[src/rtl/loop_nest_sequencer.sv]
// Two-level loop sequencer: emits one valid/ready beat per (i,j) with per-outer and run-persistent counters.
// Latency: first beat one cycle after start is accepted; one beat per cycle at full ready; fields held while stalled.
module loop_nest_sequencer #(
  parameter int OUTER_W = 8,
  parameter int INNER_W = 8,
  parameter int CNT_W   = 16
) (
  input  logic               clk,
  input  logic               rst_n,
  input  logic               start,
  input  logic [OUTER_W-1:0] outer_cfg,
  input  logic [INNER_W-1:0] inner_cfg,
  input  logic               clr_static,
  output logic               out_valid,
  input  logic               out_ready,
  output logic [OUTER_W-1:0] out_i,
  output logic [INNER_W-1:0] out_j,
  output logic [INNER_W-1:0] auto_cnt,
  output logic [CNT_W-1:0]   static_cnt,
  output logic               last,
  output logic               busy,
  output logic               done
);

  typedef enum logic [1:0] {IDLE, RUN, DONE} state_t;

  state_t             state, state_next;
  logic [OUTER_W-1:0] outer_lat;
  logic [INNER_W-1:0] inner_lat;
  logic               xfer;
  logic               cfg_ok;
  logic               j_end;
  logic [OUTER_W-1:0] i_next;
  logic [INNER_W-1:0] j_next;
  logic               last_next;

  assign xfer   = (state == RUN) && out_ready;
  assign cfg_ok = (outer_cfg != '0) && (inner_cfg != '0);

  always_ff @(posedge clk) begin
    if (!rst_n) state <= IDLE;
    else        state <= state_next;
  end

  always_comb begin
    state_next = state;
    case (state)
      IDLE:    if (start) state_next = cfg_ok ? RUN : DONE;
      RUN:     if (xfer && last) state_next = DONE;
      DONE:    state_next = IDLE;
      default: state_next = IDLE;
    endcase
  end

  always_comb begin
    out_valid = (state == RUN);
    busy      = (state != IDLE);
    done      = (state == DONE);
  end

  // Next loop position; only consumed on a non-last transfer.
  always_comb begin
    j_end     = (out_j == inner_lat - INNER_W'(1));
    i_next    = j_end ? out_i + OUTER_W'(1) : out_i;
    j_next    = j_end ? '0 : out_j + INNER_W'(1);
    last_next = (i_next == outer_lat - OUTER_W'(1)) && (j_next == inner_lat - INNER_W'(1));
  end

  always_ff @(posedge clk) begin
    if (!rst_n) begin
      outer_lat  <= '0;
      inner_lat  <= '0;
      out_i      <= '0;
      out_j      <= '0;
      auto_cnt   <= '0;
      static_cnt <= '0;
      last       <= 1'b0;
    end else begin
      case (state)
        IDLE: begin
          if (start) begin
            outer_lat <= outer_cfg;
            inner_lat <= inner_cfg;
            if (cfg_ok) begin
              out_i      <= '0;
              out_j      <= '0;
              auto_cnt   <= INNER_W'(1);
              // Clear takes effect before the first beat's increment.
              static_cnt <= (clr_static ? '0 : static_cnt) + CNT_W'(1);
              last       <= (outer_cfg == OUTER_W'(1)) && (inner_cfg == INNER_W'(1));
            end else if (clr_static) begin
              static_cnt <= '0;
            end
          end else if (clr_static) begin
            static_cnt <= '0;
          end
        end
        RUN: begin
          if (xfer) begin
            if (last) begin
              last <= 1'b0;
            end else begin
              out_i      <= i_next;
              out_j      <= j_next;
              auto_cnt   <= j_next + INNER_W'(1);
              static_cnt <= static_cnt + CNT_W'(1);
              last       <= last_next;
            end
          end
        end
        default: ;
      endcase
    end
  end

endmodule

[config.mk]
export PLATFORM = ihp-sg13g2
export DESIGN_NAME = loop_nest_sequencer
export DESIGN_NICKNAME = d
export VERILOG_FILES = /design/src/rtl/loop_nest_sequencer.sv
export SDC_FILE = /design/constraint.sdc
export NUM_CORES = 1
export LEC_CHECK = 0
export BUFFER_PORTS_ARGS = -buffer_cell sg13g2_buf_2
export CAP_MARGIN = 30
export CORE_ASPECT_RATIO = 0.6
export CORE_MARGIN = 25
export CORE_UTILIZATION = 50
export CTS_CLUSTER_SIZE = 7
export DETAILED_ROUTE_END_ITERATION = 7
export GPL_TIMING_DRIVEN = 1
export PLACE_DENSITY = 0.72
export RECOVER_POWER = 100
export SYNTH_ARGS = -nofsm -noshare
export SYNTH_HDL_FRONTEND = slang
export SYNTH_SLANG_ARGS = --single-unit
[constraint.sdc]
create_clock -name clk -period 2.39 [get_ports clk]
set_clock_uncertainty 0.2 [all_clocks]
set_input_delay 0 -clock clk [delete_from_list [all_inputs] [get_ports clk]]
set_output_delay 0 -clock clk [all_outputs]
set_load 0.05 [all_outputs]
[ihp-sg13g2_excerpts/config.mk]
# From ihp-sg13g2/config.mk (excerpt)
# A value set with ?= is a default, which the design's own settings replace.
export DONT_USE_CELLS += \
sg13g2_lgcp_1 \
sg13g2_sighold \
sg13g2_slgcp_1 \
sg13g2_dfrbp_2
export CORE_MARGIN ?= 17.5
export PLACE_DENSITY ?= 0.65
export MIN_ROUTING_LAYER    ?= Metal2
export MAX_ROUTING_LAYER    ?= Metal5
[ihp-sg13g2_excerpts/tech.lef]
# From ihp-sg13g2/lef/sg13g2_tech.lef (excerpt)
LAYER Metal2
  TYPE ROUTING ;
  DIRECTION VERTICAL ;
  PITCH 0.48 ;
  WIDTH 0.20 ;
END Metal2
LAYER Metal3
  TYPE ROUTING ;
  DIRECTION HORIZONTAL ;
  PITCH 0.42 ;
  WIDTH 0.20 ;
END Metal3
LAYER Metal4
  TYPE ROUTING ;
  DIRECTION VERTICAL ;
  PITCH 0.48 ;
  WIDTH 0.20 ;
END Metal4
LAYER Metal5
  TYPE ROUTING ;
  DIRECTION HORIZONTAL ;
  PITCH 0.42 ;
  WIDTH 0.20 ;
END Metal5
# From ihp-sg13g2/lef/sg13g2_stdcell.lef (excerpt)
SITE CoreSite
  CLASS CORE ;
  SIZE 0.48 BY 3.78 ;
END CoreSite
[ihp-sg13g2_excerpts/setRC.tcl]
# From ihp-sg13g2/setRC.tcl (excerpt)
# Resistance in kohm and capacitance in pF, per um of wire. Final timing uses extracted values instead.
set_layer_rc -layer Metal2 -resistance 2.53519E-03 -capacitance 1.69121E-04
set_layer_rc -layer Metal3 -resistance 1.54329E-03 -capacitance 1.82832E-04
set_layer_rc -layer Metal4 -resistance 6.31424E-04 -capacitance 1.66454E-04
set_layer_rc -layer Metal5 -resistance 6.84051E-04 -capacitance 8.57431E-05
set_wire_rc -signal -resistance 2.07259E-03 -capacitance 1.73072E-04
set_wire_rc -clock -resistance 2.48603E-03 -capacitance 1.44812E-04
[ihp-sg13g2_excerpts/cells.lib]
/* An excerpt, not the whole library; the values are those that the flow read. It holds, for a
   selection of cell families, the type with the most total area after synthesis (run 1). It also
   covers part of the worst setup path after layout (run 1). Delay tables are given for some arcs of
   that path, cut to the rows and columns near its slews and loads. Where several tables fit an
   arc's edges, the slowest sets its delay; tables that set no delay on this path are left out.
   Further tables are examples, with their first few index points only. Other cells, attributes and
   tables are omitted. */
/* ihp-sg13g2/lib/sg13g2_stdcell_typ_1p20V_25C.lib */
library (sg13g2_stdcell_typ_1p20V_25C) {
  delay_model : table_lookup;
  capacitive_load_unit (1,pf);
  leakage_power_unit : "1pW";
  time_unit : "1ns";
  voltage_unit : "1V";
  input_threshold_pct_fall : 50;
  input_threshold_pct_rise : 50;
  nom_temperature : 25;
  nom_voltage : 1.2;
  output_threshold_pct_fall : 50;
  output_threshold_pct_rise : 50;
  slew_lower_threshold_pct_fall : 20;
  slew_lower_threshold_pct_rise : 20;
  slew_upper_threshold_pct_fall : 80;
  slew_upper_threshold_pct_rise : 80;
  operating_conditions (sg13g2_stdcell_typ_1p20V_25C) {
    process : 1;
    temperature : 25;
    voltage : 1.2;
  }
  power_lut_template (POWER_7x7ds1) {
    variable_1 : input_transition_time;
    variable_2 : total_output_net_capacitance;
  }
  lu_table_template (TIMING_DELAY_7x7ds1) {
    variable_1 : input_net_transition;
    variable_2 : total_output_net_capacitance;
  }
  power_lut_template (passive_POWER_7x1ds1) {
    variable_1 : input_transition_time;
  }
  cell (sg13g2_a21o_1) {
    area : 12.7008;
    pin (X) {
      direction : "output";
      function : "((A1*A2)+B1)";
      timing () {
        related_pin : "B1";
        timing_sense : positive_unate;
        timing_type : combinational;
        when : "(A1 * !A2)";
        cell_fall (TIMING_DELAY_7x7ds1) {
          index_1 ("0.0186, 0.0966, 0.174");
          index_2 ("0.001, 0.0234, 0.039");
          values ( \
            "0.0901402, 0.154753, 0.190701", \
            "0.12255, 0.187535, 0.223801", \
            "0.146158, 0.212662, 0.249121" \
          );
        }
      }
    }
    pin (A1) {
      direction : "input";
      capacitance : 0.00271758;
    }
    pin (A2) {
      direction : "input";
      capacitance : 0.00280734;
    }
    pin (B1) {
      direction : "input";
      capacitance : 0.00263163;
    }
  }
  cell (sg13g2_a21oi_1) {
    area : 9.072;
    cell_leakage_power : 114.477;
    pin (Y) {
      direction : "output";
      function : "!((A1*A2)+B1)";
      internal_power () {
        related_pin : "B1";
        rise_power (POWER_7x7ds1) {
          index_1 ("0.0186, 0.0966");
          index_2 ("0.001, 0.0234");
          values ( \
            "0.00220478, 0.00264468", \
            "0.00214634, 0.00240001" \
          );
        }
      }
    }
    pin (A1) {
      direction : "input";
      capacitance : 0.00301392;
    }
    pin (A2) {
      direction : "input";
      capacitance : 0.00304949;
    }
    pin (B1) {
      direction : "input";
      capacitance : 0.00287829;
    }
  }
  cell (sg13g2_buf_1) {
    area : 7.2576;
    pin (X) {
      direction : "output";
      function : "A";
      timing () {
        related_pin : "A";
        timing_sense : positive_unate;
        timing_type : combinational;
        cell_rise (TIMING_DELAY_7x7ds1) {
          index_1 ("0.0186, 0.0966");
          index_2 ("0.0234, 0.039");
          values ( \
            "0.115315, 0.158891", \
            "0.149228, 0.192875" \
          );
        }
      }
    }
    pin (A) {
      direction : "input";
      capacitance : 0.00226339;
    }
  }
  cell (sg13g2_dfrbpq_1) {
    area : 48.9888;
    cell_leakage_power : 510.516;
    pin (Q) {
      direction : "output";
      function : "IQ";
      timing () {
        related_pin : "CLK";
        timing_sense : non_unate;
        timing_type : rising_edge;
        cell_rise (TIMING_DELAY_7x7ds1) {
          index_1 ("0.0186, 0.0966");
          index_2 ("0.001, 0.0234");
          values ( \
            "0.156312, 0.221556", \
            "0.193883, 0.259702" \
          );
        }
      }
    }
    pin (CLK) {
      direction : "input";
      capacitance : 0.00276968;
      internal_power () {
        rise_power (passive_POWER_7x1ds1) {
          index_1 ("0.0186, 0.0966, 0.174");
          values ( \
            "0.0110468, 0.0106605, 0.0106869" \
          );
        }
      }
    }
    pin (D) {
      direction : "input";
      capacitance : 0.00141962;
    }
    pin (RESET_B) {
      direction : "input";
      capacitance : 0.00508666;
    }
    ff (IQ,IQN) {
      clear : "RESET_B'";
      clocked_on : "CLK";
      next_state : "D";
    }
  }
  cell (sg13g2_inv_1) {
    area : 5.4432;
    pin (Y) {
      direction : "output";
      function : "!(A)";
      timing () {
        related_pin : "A";
        timing_sense : negative_unate;
        timing_type : combinational;
        cell_fall (TIMING_DELAY_7x7ds1) {
          index_1 ("0.0966, 0.174");
          index_2 ("0.001, 0.0234");
          values ( \
            "0.0396842, 0.11785", \
            "0.0504068, 0.151895" \
          );
        }
      }
    }
    pin (A) {
      direction : "input";
      capacitance : 0.00286745;
    }
  }
  cell (sg13g2_mux2_1) {
    area : 18.144;
    pin (X) {
      direction : "output";
      function : "(!S*A0)+(S*A1)";
      timing () {
        related_pin : "S";
        timing_sense : negative_unate;
        timing_type : combinational;
        when : "(A0 * !A1)";
        cell_fall (TIMING_DELAY_7x7ds1) {
          index_1 ("0.0966, 0.174, 0.3294");
          index_2 ("0.001, 0.0234");
          values ( \
            "0.171992, 0.237997", \
            "0.193266, 0.259153", \
            "0.223782, 0.289763" \
          );
        }
      }
    }
    pin (A0) {
      direction : "input";
      capacitance : 0.00278055;
    }
    pin (A1) {
      direction : "input";
      capacitance : 0.00288461;
    }
    pin (S) {
      direction : "input";
      capacitance : 0.00505031;
    }
  }
  cell (sg13g2_nor4_2) {
    area : 21.7728;
    pin (Y) {
      direction : "output";
      function : "!(A+B+C+D)";
      timing () {
        related_pin : "B";
        timing_sense : negative_unate;
        timing_type : combinational;
        cell_fall (TIMING_DELAY_7x7ds1) {
          index_1 ("0.0966, 0.174");
          index_2 ("0.001, 0.0468");
          values ( \
            "0.0602531, 0.130685", \
            "0.0791979, 0.167678" \
          );
        }
      }
    }
    pin (A) {
      direction : "input";
      capacitance : 0.00575888;
    }
    pin (B) {
      direction : "input";
      capacitance : 0.00571716;
    }
    pin (C) {
      direction : "input";
      capacitance : 0.00567206;
    }
    pin (D) {
      direction : "input";
      capacitance : 0.00553397;
    }
  }
  cell (sg13g2_o21ai_1) {
    area : 9.072;
    cell_leakage_power : 126.64;
    pin (Y) {
      direction : "output";
      function : "!((A1+A2)*B1)";
    }
    pin (A1) {
      direction : "input";
      capacitance : 0.00337155;
    }
    pin (A2) {
      direction : "input";
      capacitance : 0.0033406;
    }
    pin (B1) {
      direction : "input";
      capacitance : 0.00320963;
    }
  }
}
The excerpt's cells in the synthesized netlist (run 1)

Instances and area:

| cell type        | number | total area (sq um) |
|---|---|---|
| dfrbpq_1         | 59     | 2890.3 |
| a21oi_1          | 50     | 453.6 |
| o21ai_1          | 48     | 435.5 |
| buf_1            | 40     | 290.3 |
| mux2_1           | 10     | 181.4 |
| inv_1            | 18     | 98.0 |
| a21o_1           | 6      | 76.2 |
| nor4_2           | 3      | 65.3 |
| other types (25) | 301    | 3023.7 |
| total            | 535    | 7514.4 |

Cell delays on the worst setup path of the routed design (run 1)

Loads are pin plus wire capacitance. Wire resistance can move a delay away from a plain table lookup.

Path kind: reg-to-reg
Clock arrival at the launching flip-flop: 0.2895 ns

Arcs:

| cell type | pins     | edges        | wire delay to the input (ns) | input transition (ns) | fanout | output load (pF) | arc delay (ns) |
|---|---|---|---|---|---|---|---|
| dfrbpq_1  | CLK -> Q | rise -> rise | 0.0000                       | 0.0261                | 4      | 0.0218           | 0.2204 |
| buf_1     | A -> X   | rise -> rise | 0.0001                       | 0.0955                | 7      | 0.0300           | 0.1672 |
| inv_1     | A -> Y   | rise -> fall | 0.0001                       | 0.1282                | 3      | 0.0143           | 0.0960 |
| nor4_1    | A -> Y   | fall -> rise | 0.0002                       | 0.0722                | 2      | 0.0096           | 0.2362 |
| a22oi_1   | A2 -> Y  | rise -> fall | 0.0001                       | 0.2143                | 1      | 0.0109           | 0.1599 |
| a21o_1    | B1 -> X  | fall -> fall | 0.0002                       | 0.1056                | 4      | 0.0198           | 0.1797 |
| a21o_1    | B1 -> X  | fall -> fall | 0.0002                       | 0.0778                | 5      | 0.0268           | 0.1874 |
| nor3_2    | C -> Y   | fall -> rise | 0.0002                       | 0.0948                | 5      | 0.0251           | 0.1811 |
| mux2_1    | S -> X   | rise -> fall | 0.0002                       | 0.1983                | 1      | 0.0061           | 0.2131 |
| a221oi_1  | B2 -> Y  | fall -> rise | 0.0001                       | 0.0433                | 1      | 0.0075           | 0.1748 |
| nor4_2    | B -> Y   | rise -> fall | 0.0001                       | 0.1587                | 1      | 0.0026           | 0.0783 |

Data arrival time: 2.1851 ns
Required time: 2.3632 ns
Slack: 0.1781 ns

==> results of run 1 <==
-- cell type report --
type / count / share of cell area [%]
Multi-Input combinational cell: 405 / 42.6
Inverter: 18 / 1.02
Clock inverter: 5 / 0.284
Timing Repair Buffer: 136 / 13.7
Clock buffer: 17 / 7.82
Sequential cell: 59 / 30.2
Tie cell: 59 / 4.47
-- power groups by stage --
| stage | registers [mW] | clock network (mW) | logic [mW] |
|---|---|---|---|
| 2_1_floorplan | 1.41 | 0 | 0.228 |
| 3_3_place_gp | 1.41 | 0 | 0.310 |
| 3_5_place_dp | 1.41 | 0 | 0.317 |
| 4_1_cts | 1.40 | 1.41 | 0.353 |
| 5_1_grt | 1.40 | 1.47 | 0.393 |
| 6_report | 1.40 | 1.40 | 0.361 |
-- cells in the mapped netlist, types with 13 or more instances --
| cell type | n |
|---|---|
| nand2_1 | 37 |
| nand3_1 | 32 |
| nand3b_1 | 13 |
| nor2_1 | 55 |
| nor2b_1 | 13 |
| a22oi_1 | 23 |
| and2_1 | 13 |
| a21oi_1 | 50 |
| dfrbpq_1 | 59 |
| o21ai_1 | 48 |
| buf_1 | 40 |
| xnor2_1 | 19 |
| inv_1 | 18 |
-- state kept, by name, indices dropped and copies added (netlist names) --
signal,cells
auto_cnt,8
inner_lat,8
last,1
out_i,8
out_j,8
outer_lat,8
state,2
static_cnt,16
-- per-layer routing --
metal	GRT usage (%)	routed length, microns	up-vias
Metal5	0.0584	45	-
Metal4	0.115	680	5
Metal1	-	-	2188
Metal2	19.8	9230	1995
Metal3	13.6	8360	134
-- how the worst min path moves through the flow --
stage	startpoint	to	slack, ns	depth (start not counted)
global placement	outer_cfg[6]	outer_lat[6]	-0.01	3
global route	outer_cfg[5]	outer_lat[5]	0.07	4
CTS	outer_cfg[7]	outer_lat[7]	0.06	4
floorplan	inner_cfg[0]	inner_lat[0]	-0.09	2
detailed placement	outer_cfg[6]	outer_lat[6]	-0.01	3
finish	outer_cfg[5]	outer_lat[5]	0.08	4
-- kinds of logic (layout without fill, tap and decap cells) --
logic type / count (synthesis) / after routing
buf+inv: 70 / 176
simple gates: 231 / 231
compound gates: 135 / 135
mux: 10 / 10
other cells: 1 / 59
xor+xnor: 29 / 29
flops: 59 / 59
-- per-stage QoR --
stage	power, mW	worst slack (ns)	hold WS (ns)	std cells
CTS	3.16	0.244	0.0602	699
detailed placement	1.73	0.249	-0.00968	645
finish	3.16	0.178	0.0814	699
global route	3.26	0.0475	0.0710	699
floorplan	1.64	0.284	-0.0907	593
global placement	1.72	0.315	-0.0136	645
-- repair_timing --
action / in CTS / in global routing
endpoints found under the hold margin: 38 / 0
setup buffers: 0 / 0
hold buffers: 32 / 0
-- worst register-to-register path, delay by kind of cell, from the launching register on --
| family | cells | stage delay, ns |
|---|---|---|
| AO/OA/AOI/OAI | 4 | 0.70 |
| buffers and inverters | 2 | 0.27 |
| flip-flops | 1 | 0.22 |
| multiplexers | 1 | 0.21 |
| AND/OR/NAND/NOR | 3 | 0.50 |
==> flow_metrics.env, run 1 <==
export IMPL_violations="fanout limit"
export IMPL_nNetsFinal=717
export IMPL_clk_pin_slew_ns=0.03
export IMPL_place_area_sq_um=8370
export IMPL_slew_viol_final=0
export IMPL_power_density_nw_per_um2=330
export IMPL_drv_fanout=1
export IMPL_rows=24
export IMPL_rsz0062_at_grt="no"
export IMPL_finalInstanceArea_sq_um=9580
export IMPL_dieArea_sq_um=30200
export IMPL_place_port_buffers=64
export IMPL_power_leakage_nw=354
export IMPL_tapCellCount=0
export IMPL_seqPwrFrac_pct=44.2
export IMPL_h_tree_depth=4
export IMPL_grtUsageTotal_pct=8.24
export IMPL_relSlewSlack_pct=84.6
export IMPL_synthSimpleGateAreaFrac_pct=28.5
export IMPL_dr_total_vias=4322
export IMPL_internal_power_mw=2.52
export IMPL_synth_largest_area_cell="dfrbpq_1"
export IMPL_netlist_top_cells_area="dfrbpq_1, a21oi_1, o21ai_1"
export IMPL_crit_slowest_cell="nor4_1"
export IMPL_reg2reg_from="inner_lat[0]"
export IMPL_cpLargestDelayFamily="compound AO/OA/AOI/OAI gates"
export IMPL_clk_path_buf_depth=2
export IMPL_dp_hpwl_microns=13800
export IMPL_switchingPower_uw=642
export IMPL_gp_congestion=0.501
export IMPL_arrival_ns=2.19
export IMPL_synth_top_area_share_pct=38.5
export IMPL_critPathKind="flop to flop"
export IMPL_clk_latency_ns=0.29
export IMPL_fmax_mhz=452
export IMPL_fin_tns_setup_ns=0
export IMPL_synth_comb_area_leader="simple AND/OR/NAND/NOR gates"
export IMPL_overflow=0
export IMPL_ys_ff_latch=59
export IMPL_final_cell_mix="buf_1, dfrbpq_1, tiehi, nor2_1, a21oi_1"
export IMPL_area_delta_synth_final_pct=27.5
export IMPL_num_antenna_cells=0
export IMPL_drc=0
export IMPL_ys_flop_type="dfrbpq_1"
export IMPL_swShare_pct=20.3
export IMPL_synth_compound_area_share_pct=17.7
export IMPL_netlist_instances=535
export IMPL_reg2reg_slack_ns=0.18
export IMPL_cts_sinks=59
export IMPL_fin_crit_ns=2.21
export IMPL_ios=65
export IMPL_synth_area_mux_share_pct=2.41
export IMPL_slowest_delay_ns=0.24
export IMPL_setup_viol=0
export IMPL_cts_resized_gates=0
export IMPL_seq_area_sq_um=2890
export IMPL_hp_class="input port to flop"
export IMPL_grt_pass1_wl_microns=29000
export IMPL_start_kind="flop"
export IMPL_postRouteAntennaNets=0
export IMPL_crit_buf_inv=2
export IMPL_p_comb_share_pct=11.4
export IMPL_grt_max_degree=17
export IMPL_ys_warn_count=1
export IMPL_via_per_inst=6.18
export IMPL_max_slew_worst_pin_slew_ns=0.387
export IMPL_cts_tree="built"
export IMPL_drive_gt1_share_pct=6.01
export IMPL_wl_per_cell_microns=26.2
export IMPL_initial_core_util_pct=52.6
export IMPL_status="finished, violations left"
export IMPL_final_core_util_pct=67.1
export IMPL_cp_data_required_time_ns=2.36
export IMPL_antenna_found_initial=0
export IMPL_wirelength_microns=18300
export IMPL_critPathCaptureType="flop"
export IMPL_synth_xor_area_share_pct=5.60
export IMPL_ys_types=33
export IMPL_maxCapViolations=0
export IMPL_crit_start="inner_lat[0]"
export IMPL_fillers=712
export IMPL_layout_commonest_cell="buf_1"
export IMPL_timing_rr_end="last"
export IMPL_root_buffer="buf_8"
export IMPL_drtIter0Drc=329
export IMPL_die_w_microns=208
export IMPL_core_area_sq_um=14300
export IMPL_multi_input_area_sq_um=4080
export IMPL_hold_viol=0
export IMPL_chipHeight_microns=145
export IMPL_path_max_fanout=7
export IMPL_r2r_cells=10
export IMPL_synth_seq_area_share_pct=38.5
export IMPL_pwr_share_clk_pct=44.3
export IMPL_crit_end="last"
export IMPL_peakVddDrop_mv=4.99
export IMPL_cts_made_buffers=17
export IMPL_first_pass_iters=5
export IMPL_grt_pass1_vias=4387
export IMPL_syn_avg_cell_area_sq_um=14.0
export IMPL_path_cells="buf_1 -> inv_1 -> nor4_1 -> a22oi_1 -> a21o_1 -> a21o_1 -> nor3_2 -> mux2_1 -> a221oi_1 -> nor4_2"
export IMPL_synth_area_sq_um=7520
export IMPL_cp_depth=10
export IMPL_path_common_cell="a21o_1"
export IMPL_period_share_pct=92.5
(Power assumes the default switching activity.)
==> run 2, diff against run 1 <==
clock period = 2.7 ns   (was 2.39 ns; I/O delays follow)
==> run 2 against run 1 <==
Compared with the run above:
- the run still ends with fanout limit unresolved
- largest power group unchanged
- clock-buffer cell count stayed put
- power is 12% lower
- register-to-register slack better by 0.14 ns
==> flow_metrics.env, run 2 (same netlist as run 1, synthesis figures left out) <==
export IMPL_switchingPower_uw=561
export IMPL_path_common_cell="a21o_1"
export IMPL_die_w_microns=208
export IMPL_maxCapViolations=0
export IMPL_setup_viol=0
export IMPL_crit_buf_inv=1
export IMPL_overflow=0
export IMPL_drtIter0Drc=518
export IMPL_relSlewSlack_pct=86.1
export IMPL_first_pass_iters=4
export IMPL_hp_class="input port to flop"
export IMPL_antenna_found_initial=0
export IMPL_tapCellCount=0
export IMPL_ios=65
export IMPL_start_kind="flop"
export IMPL_swShare_pct=20.1
export IMPL_area_delta_synth_final_pct=26.9
export IMPL_p_comb_share_pct=11.3
export IMPL_seqPwrFrac_pct=44.4
export IMPL_grt_pass1_vias=4324
export IMPL_power_density_nw_per_um2=292
export IMPL_cpLargestDelayFamily="compound AO/OA/AOI/OAI gates"
export IMPL_rows=24
export IMPL_wirelength_microns=18300
export IMPL_hold_viol=0
export IMPL_status="finished, violations left"
export IMPL_fin_tns_setup_ns=0
export IMPL_regMostFlops="static_cnt"
export IMPL_rsz0062_at_grt="no"
export IMPL_fmax_mhz=421
export IMPL_period_share_pct=88.1
export IMPL_power_leakage_nw=354
export IMPL_grt_max_degree=17
export IMPL_grtUsageTotal_pct=8.15
export IMPL_drc=0
export IMPL_grt_pass1_wl_microns=28500
export IMPL_final_core_util_pct=66.8
export IMPL_drive_gt1_share_pct=6.20
export IMPL_core_area_sq_um=14300
export IMPL_clk_path_buf_depth=2
export IMPL_critPathCaptureType="flop"
export IMPL_crit_slowest_cell="or3_1"
export IMPL_path_cells="buf_1 -> or3_1 -> o21ai_1 -> nand4_1 -> a21o_1 -> a21o_1 -> nor3_2 -> mux2_1 -> a221oi_1 -> nor4_2"
export IMPL_cts_made_buffers=17
export IMPL_peakVddDrop_mv=5.58
export IMPL_internal_power_mw=2.23
export IMPL_chipHeight_microns=145
export IMPL_initial_core_util_pct=52.6
export IMPL_violations="fanout limit"
export IMPL_num_antenna_cells=0
export IMPL_arrival_ns=2.35
export IMPL_h_tree_depth=4
export IMPL_root_buffer="buf_8"
export IMPL_cts_tree="built"
export IMPL_largest_reg_flops=16
export IMPL_dp_slack_ns=0.377
export IMPL_fin_crit_ns=2.38
export IMPL_cts_resized_gates=0
export IMPL_slowest_delay_ns=0.26
export IMPL_pwr_share_clk_pct=44.3
export IMPL_layout_commonest_cell="buf_1"
export IMPL_clk_pin_slew_ns=0.03
export IMPL_drv_fanout=1
export IMPL_critPathKind="flop to flop"
export IMPL_via_per_inst=6.19
export IMPL_max_slew_worst_pin_slew_ns=0.348
export IMPL_dp_hpwl_microns=13900
export IMPL_final_cell_mix="buf_1, dfrbpq_1, tiehi, nor2_1, a21oi_1"
export IMPL_postRouteAntennaNets=0
export IMPL_setup_ws_ns=0.322
export IMPL_wl_per_cell_microns=26.3
export IMPL_gp_congestion=0.506
export IMPL_cp_data_required_time_ns=2.67
export IMPL_cts_sinks=59
export IMPL_dieArea_sq_um=30200
export IMPL_dr_total_vias=4294
export IMPL_place_port_buffers=64
export IMPL_path_max_fanout=7
export IMPL_nNetsFinal=712
export IMPL_slew_viol_final=0
export IMPL_clk_latency_ns=0.29
-- run 2: cell count changes in the layout (fill, tap and decap cells not counted) --
cell / change
dlygate4sd3_1: -1
buf_2: +1
buf_1: -5
-- run 2: path summary, 6_finish.rpt --
| kind | from | endpoint | slack [ns] | cells past startpoint |
|---|---|---|---|---|
| setup reg to reg | inner_lat[0] | last | 0.32 | 10 |
| hold reg to reg | auto_cnt[0] | auto_cnt[0] | 0.10 | 2 |
| hold / removal | outer_cfg[7] | outer_lat[7] | 0.08 | 4 |
| setup / recovery | inner_lat[0] | last | 0.32 | 10 |
-- run 2: metal layers --
metal / global-route usage (%) / wire length [microns] / vias up
Metal1: - / - / 2174
Metal2: 19.7 / 9220 / 1954
Metal3: 13.2 / 8210 / 164
Metal4: 0.244 / 830 / 2
Metal5: 0 / 23 / -
-- run 2: through the flow --
step	area, sq um	total power, mW	hold WS, ns	cells
floorplan	7940	1.45	-0.0907	593
global placement	8340	1.52	-0.0148	641
detailed placement	8340	1.53	-0.00907	641
CTS	9620	2.79	0.0603	694
global route	9540	2.87	0.0748	694
finish	9540	2.79	0.0816	694
-- run 2: cell type report --
type                    instances  area [sq um]
clock inverters                 5          27.2
flip-flops and latches         59          2890
multi-input cells             405          4080
fillers                       723          4740
tie cells                      59           428
clock buffers                  17           749
repair buffers                131          1270
inverters                      18          98.0
-- run 2: worst min-delay path: cells and delay by family --
kind | cells | cell delay [ns]
AO/OA/AOI/OAI | 1 | 0.05
buffers and inverters | 2 | 0.44
AND/OR/NAND/NOR | 1 | 0.04
-- run 2: power by group through the flow --
stage | clock, mW | combinational, mW | sequential (mW)
finish | 1.23 | 0.316 | 1.24
global route | 1.29 | 0.345 | 1.24
CTS | 1.24 | 0.311 | 1.24
detailed placement | 0 | 0.281 | 1.25
global placement | 0 | 0.273 | 1.25
floorplan | 0 | 0.202 | 1.25
-- run 2: timing repair --
action	in CTS	in global routing
endpoints found under the hold margin	37	0
setup endpoints to repair	0	0
setup buffers	0	0
hold buffers	31	0
==> run 3, diff against run 2 <==
clock period = 2.34 ns   (was 2.7 ns; I/O delays follow)
==> run 3 against run 2 <==
Compared with the run above:
- the flow still finishes with violations (fanout limit)
- core utilization increased by 1.4 points
- sequential power up 15%
- power up 16%
- worst setup slack worse by 0.23 ns
- highest routed layer unchanged
==> flow_metrics.env, run 3 (same netlist as run 1, synthesis figures left out) <==
export IMPL_antenna_found_initial=0
export IMPL_initial_core_util_pct=52.6
export IMPL_grt_pass1_vias=4503
export IMPL_wl_per_cell_microns=27.2
export IMPL_nNetsFinal=729
export IMPL_peakVddDrop_mv=10.9
export IMPL_power_density_nw_per_um2=333
export IMPL_critPathCaptureType="flop"
export IMPL_rows=24
export IMPL_path_cells="buf_1 -> nand3_1 -> xnor2_1 -> a221oi_1 -> and4_1 -> nor3_1 -> nor4_1 -> a21oi_1 -> nor4_2"
export IMPL_violations="fanout limit"
export IMPL_clk_path_buf_depth=2
export IMPL_path_max_fanout=7
export IMPL_h_tree_depth=4
export IMPL_hold_viol=0
export IMPL_drc=0
export IMPL_gp_congestion=0.536
export IMPL_grtUsageTotal_pct=8.58
export IMPL_clk_pin_slew_ns=0.03
export IMPL_area_delta_synth_final_pct=29.6
export IMPL_first_pass_iters=5
export IMPL_clk_latency_ns=0.29
export IMPL_status="finished, violations left"
export IMPL_maxCapViolations=0
export IMPL_hp_class="input port to flop"
export IMPL_cp_data_required_time_ns=2.30
export IMPL_wirelength_microns=19300
export IMPL_start_kind="flop"
export IMPL_dr_wl_metal4_microns=1250
export IMPL_die_w_microns=208
export IMPL_crit_buf_inv=1
export IMPL_dieArea_sq_um=30200
export IMPL_crit_slowest_cell="a221oi_1"
export IMPL_metal3_length_microns=8560
export IMPL_drtIter0Drc=409
export IMPL_holdWs_ns=0.0816
export IMPL_max_slew_worst_pin_slew_ns=0.384
export IMPL_via_per_inst=6.37
export IMPL_final_cell_mix="buf_1, dfrbpq_1, tiehi, nor2_1, a21oi_1"
export IMPL_grt_pass1_wl_microns=29900
export IMPL_cts_made_buffers=17
export IMPL_final_core_util_pct=68.2
export IMPL_overflow=0
export IMPL_drv_fanout=1
export IMPL_ios=65
export IMPL_grt_max_degree=17
export IMPL_instances_no_fill=711
export IMPL_cts_tree="built"
export IMPL_wl_metal2_microns=9470
export IMPL_arrival_ns=2.21
export IMPL_root_buffer="buf_8"
export IMPL_core_area_sq_um=14300
export IMPL_dr_total_vias=4528
export IMPL_period_share_pct=96.2
export IMPL_postRouteAntennaNets=0
export IMPL_regMostFlops="static_cnt"
export IMPL_rsz0062_at_grt="no"
export IMPL_slew_viol_final=0
export IMPL_slowest_delay_ns=0.31
export IMPL_tapCellCount=0
export IMPL_drive_gt1_share_pct=6.19
export IMPL_largest_reg_flops=16
export IMPL_fin_tns_setup_ns=0
export IMPL_dp_hpwl_microns=13800
export IMPL_relSlewSlack_pct=84.7
export IMPL_place_detailed_instances=647
export IMPL_num_antenna_cells=0
export IMPL_critPathKind="flop to flop"
export IMPL_cpLargestDelayFamily="simple AND/OR/NAND/NOR gates"
export IMPL_layout_commonest_cell="buf_1"
export IMPL_power_leakage_nw=344
export IMPL_place_port_buffers=64
export IMPL_fin_crit_ns=2.25
export IMPL_chipHeight_microns=145
export IMPL_cts_sinks=59
export IMPL_fmax_mhz=444
export IMPL_setup_viol=0
[run 3: where the power goes]
| part | internal, mW | total [mW] | switching [mW] |
|---|---|---|---|
| logic | 0.149 | 0.384 | 0.235 |
| registers | 1.40 | 1.43 | 0.0256 |
| clock network | 1.03 | 1.43 | 0.401 |
| total | 2.58 | 3.24 | 0.662 |
[run 3: final timing paths]
path                              startpoint      endpoint  slack, ns  cells past startpoint
worst max-delay path                out_j[2]          last       0.09                      9
worst min-delay path            outer_cfg[5]  outer_lat[5]       0.08                      4
worst max register to register      out_j[2]          last       0.09                      9
worst min register to register   auto_cnt[0]   auto_cnt[0]       0.11                      2
[run 3: area by class of cell]
cell class / count / area, sq um
Fill cell: 711 / 4540
Multi-Input combinational cell: 405 / 4090
Sequential cell: 59 / 2890
Timing Repair Buffer: 148 / 1460
Clock buffer: 17 / 749
Tie cell: 59 / 428
Inverter: 18 / 98.0
Clock inverter: 5 / 27.2
[run 3: what timing repair did]
action / 4_1_cts / 5_1_grt
setup buffers: 0 / 4
resized for setup: 0 / 2
setup endpoints to repair: 0 / 1
endpoints found under the hold margin: 34 / 0
hold buffers: 38 / 0
[run 3: metal layers]
layer | up-vias | GRT usage (%) | share of wire (%)
Metal4 | 4 | 0.358 | 6.5
Metal5 | - | 0 | 0.11
Metal2 | 2083 | 20.8 | 49
Metal1 | 2215 | - | -
Metal3 | 226 | 13.9 | 44
[run 3: worst register-to-register path: stages, from the launching register on]
cell and delay (ns):
dfrbpq_1 0.28, buf_1 0.17, nand3_1 0.25, xnor2_1 0.21
a221oi_1 0.31, and4_1 0.22, nor3_1 0.04, nor4_1 0.18
a21oi_1 0.13, nor4_2 0.13
[run 3: through the flow]
stage | power, mW | setup WS, ns | cell area (sq um)
CTS | 3.24 | 0.0846 | 9780
finish | 3.24 | 0.0887 | 9740
global placement | 1.76 | 0.282 | 8380
global route | 3.34 | 0.00113 | 9740
detailed placement | 1.76 | 0.162 | 8380
floorplan | 1.68 | 0.234 | 7940
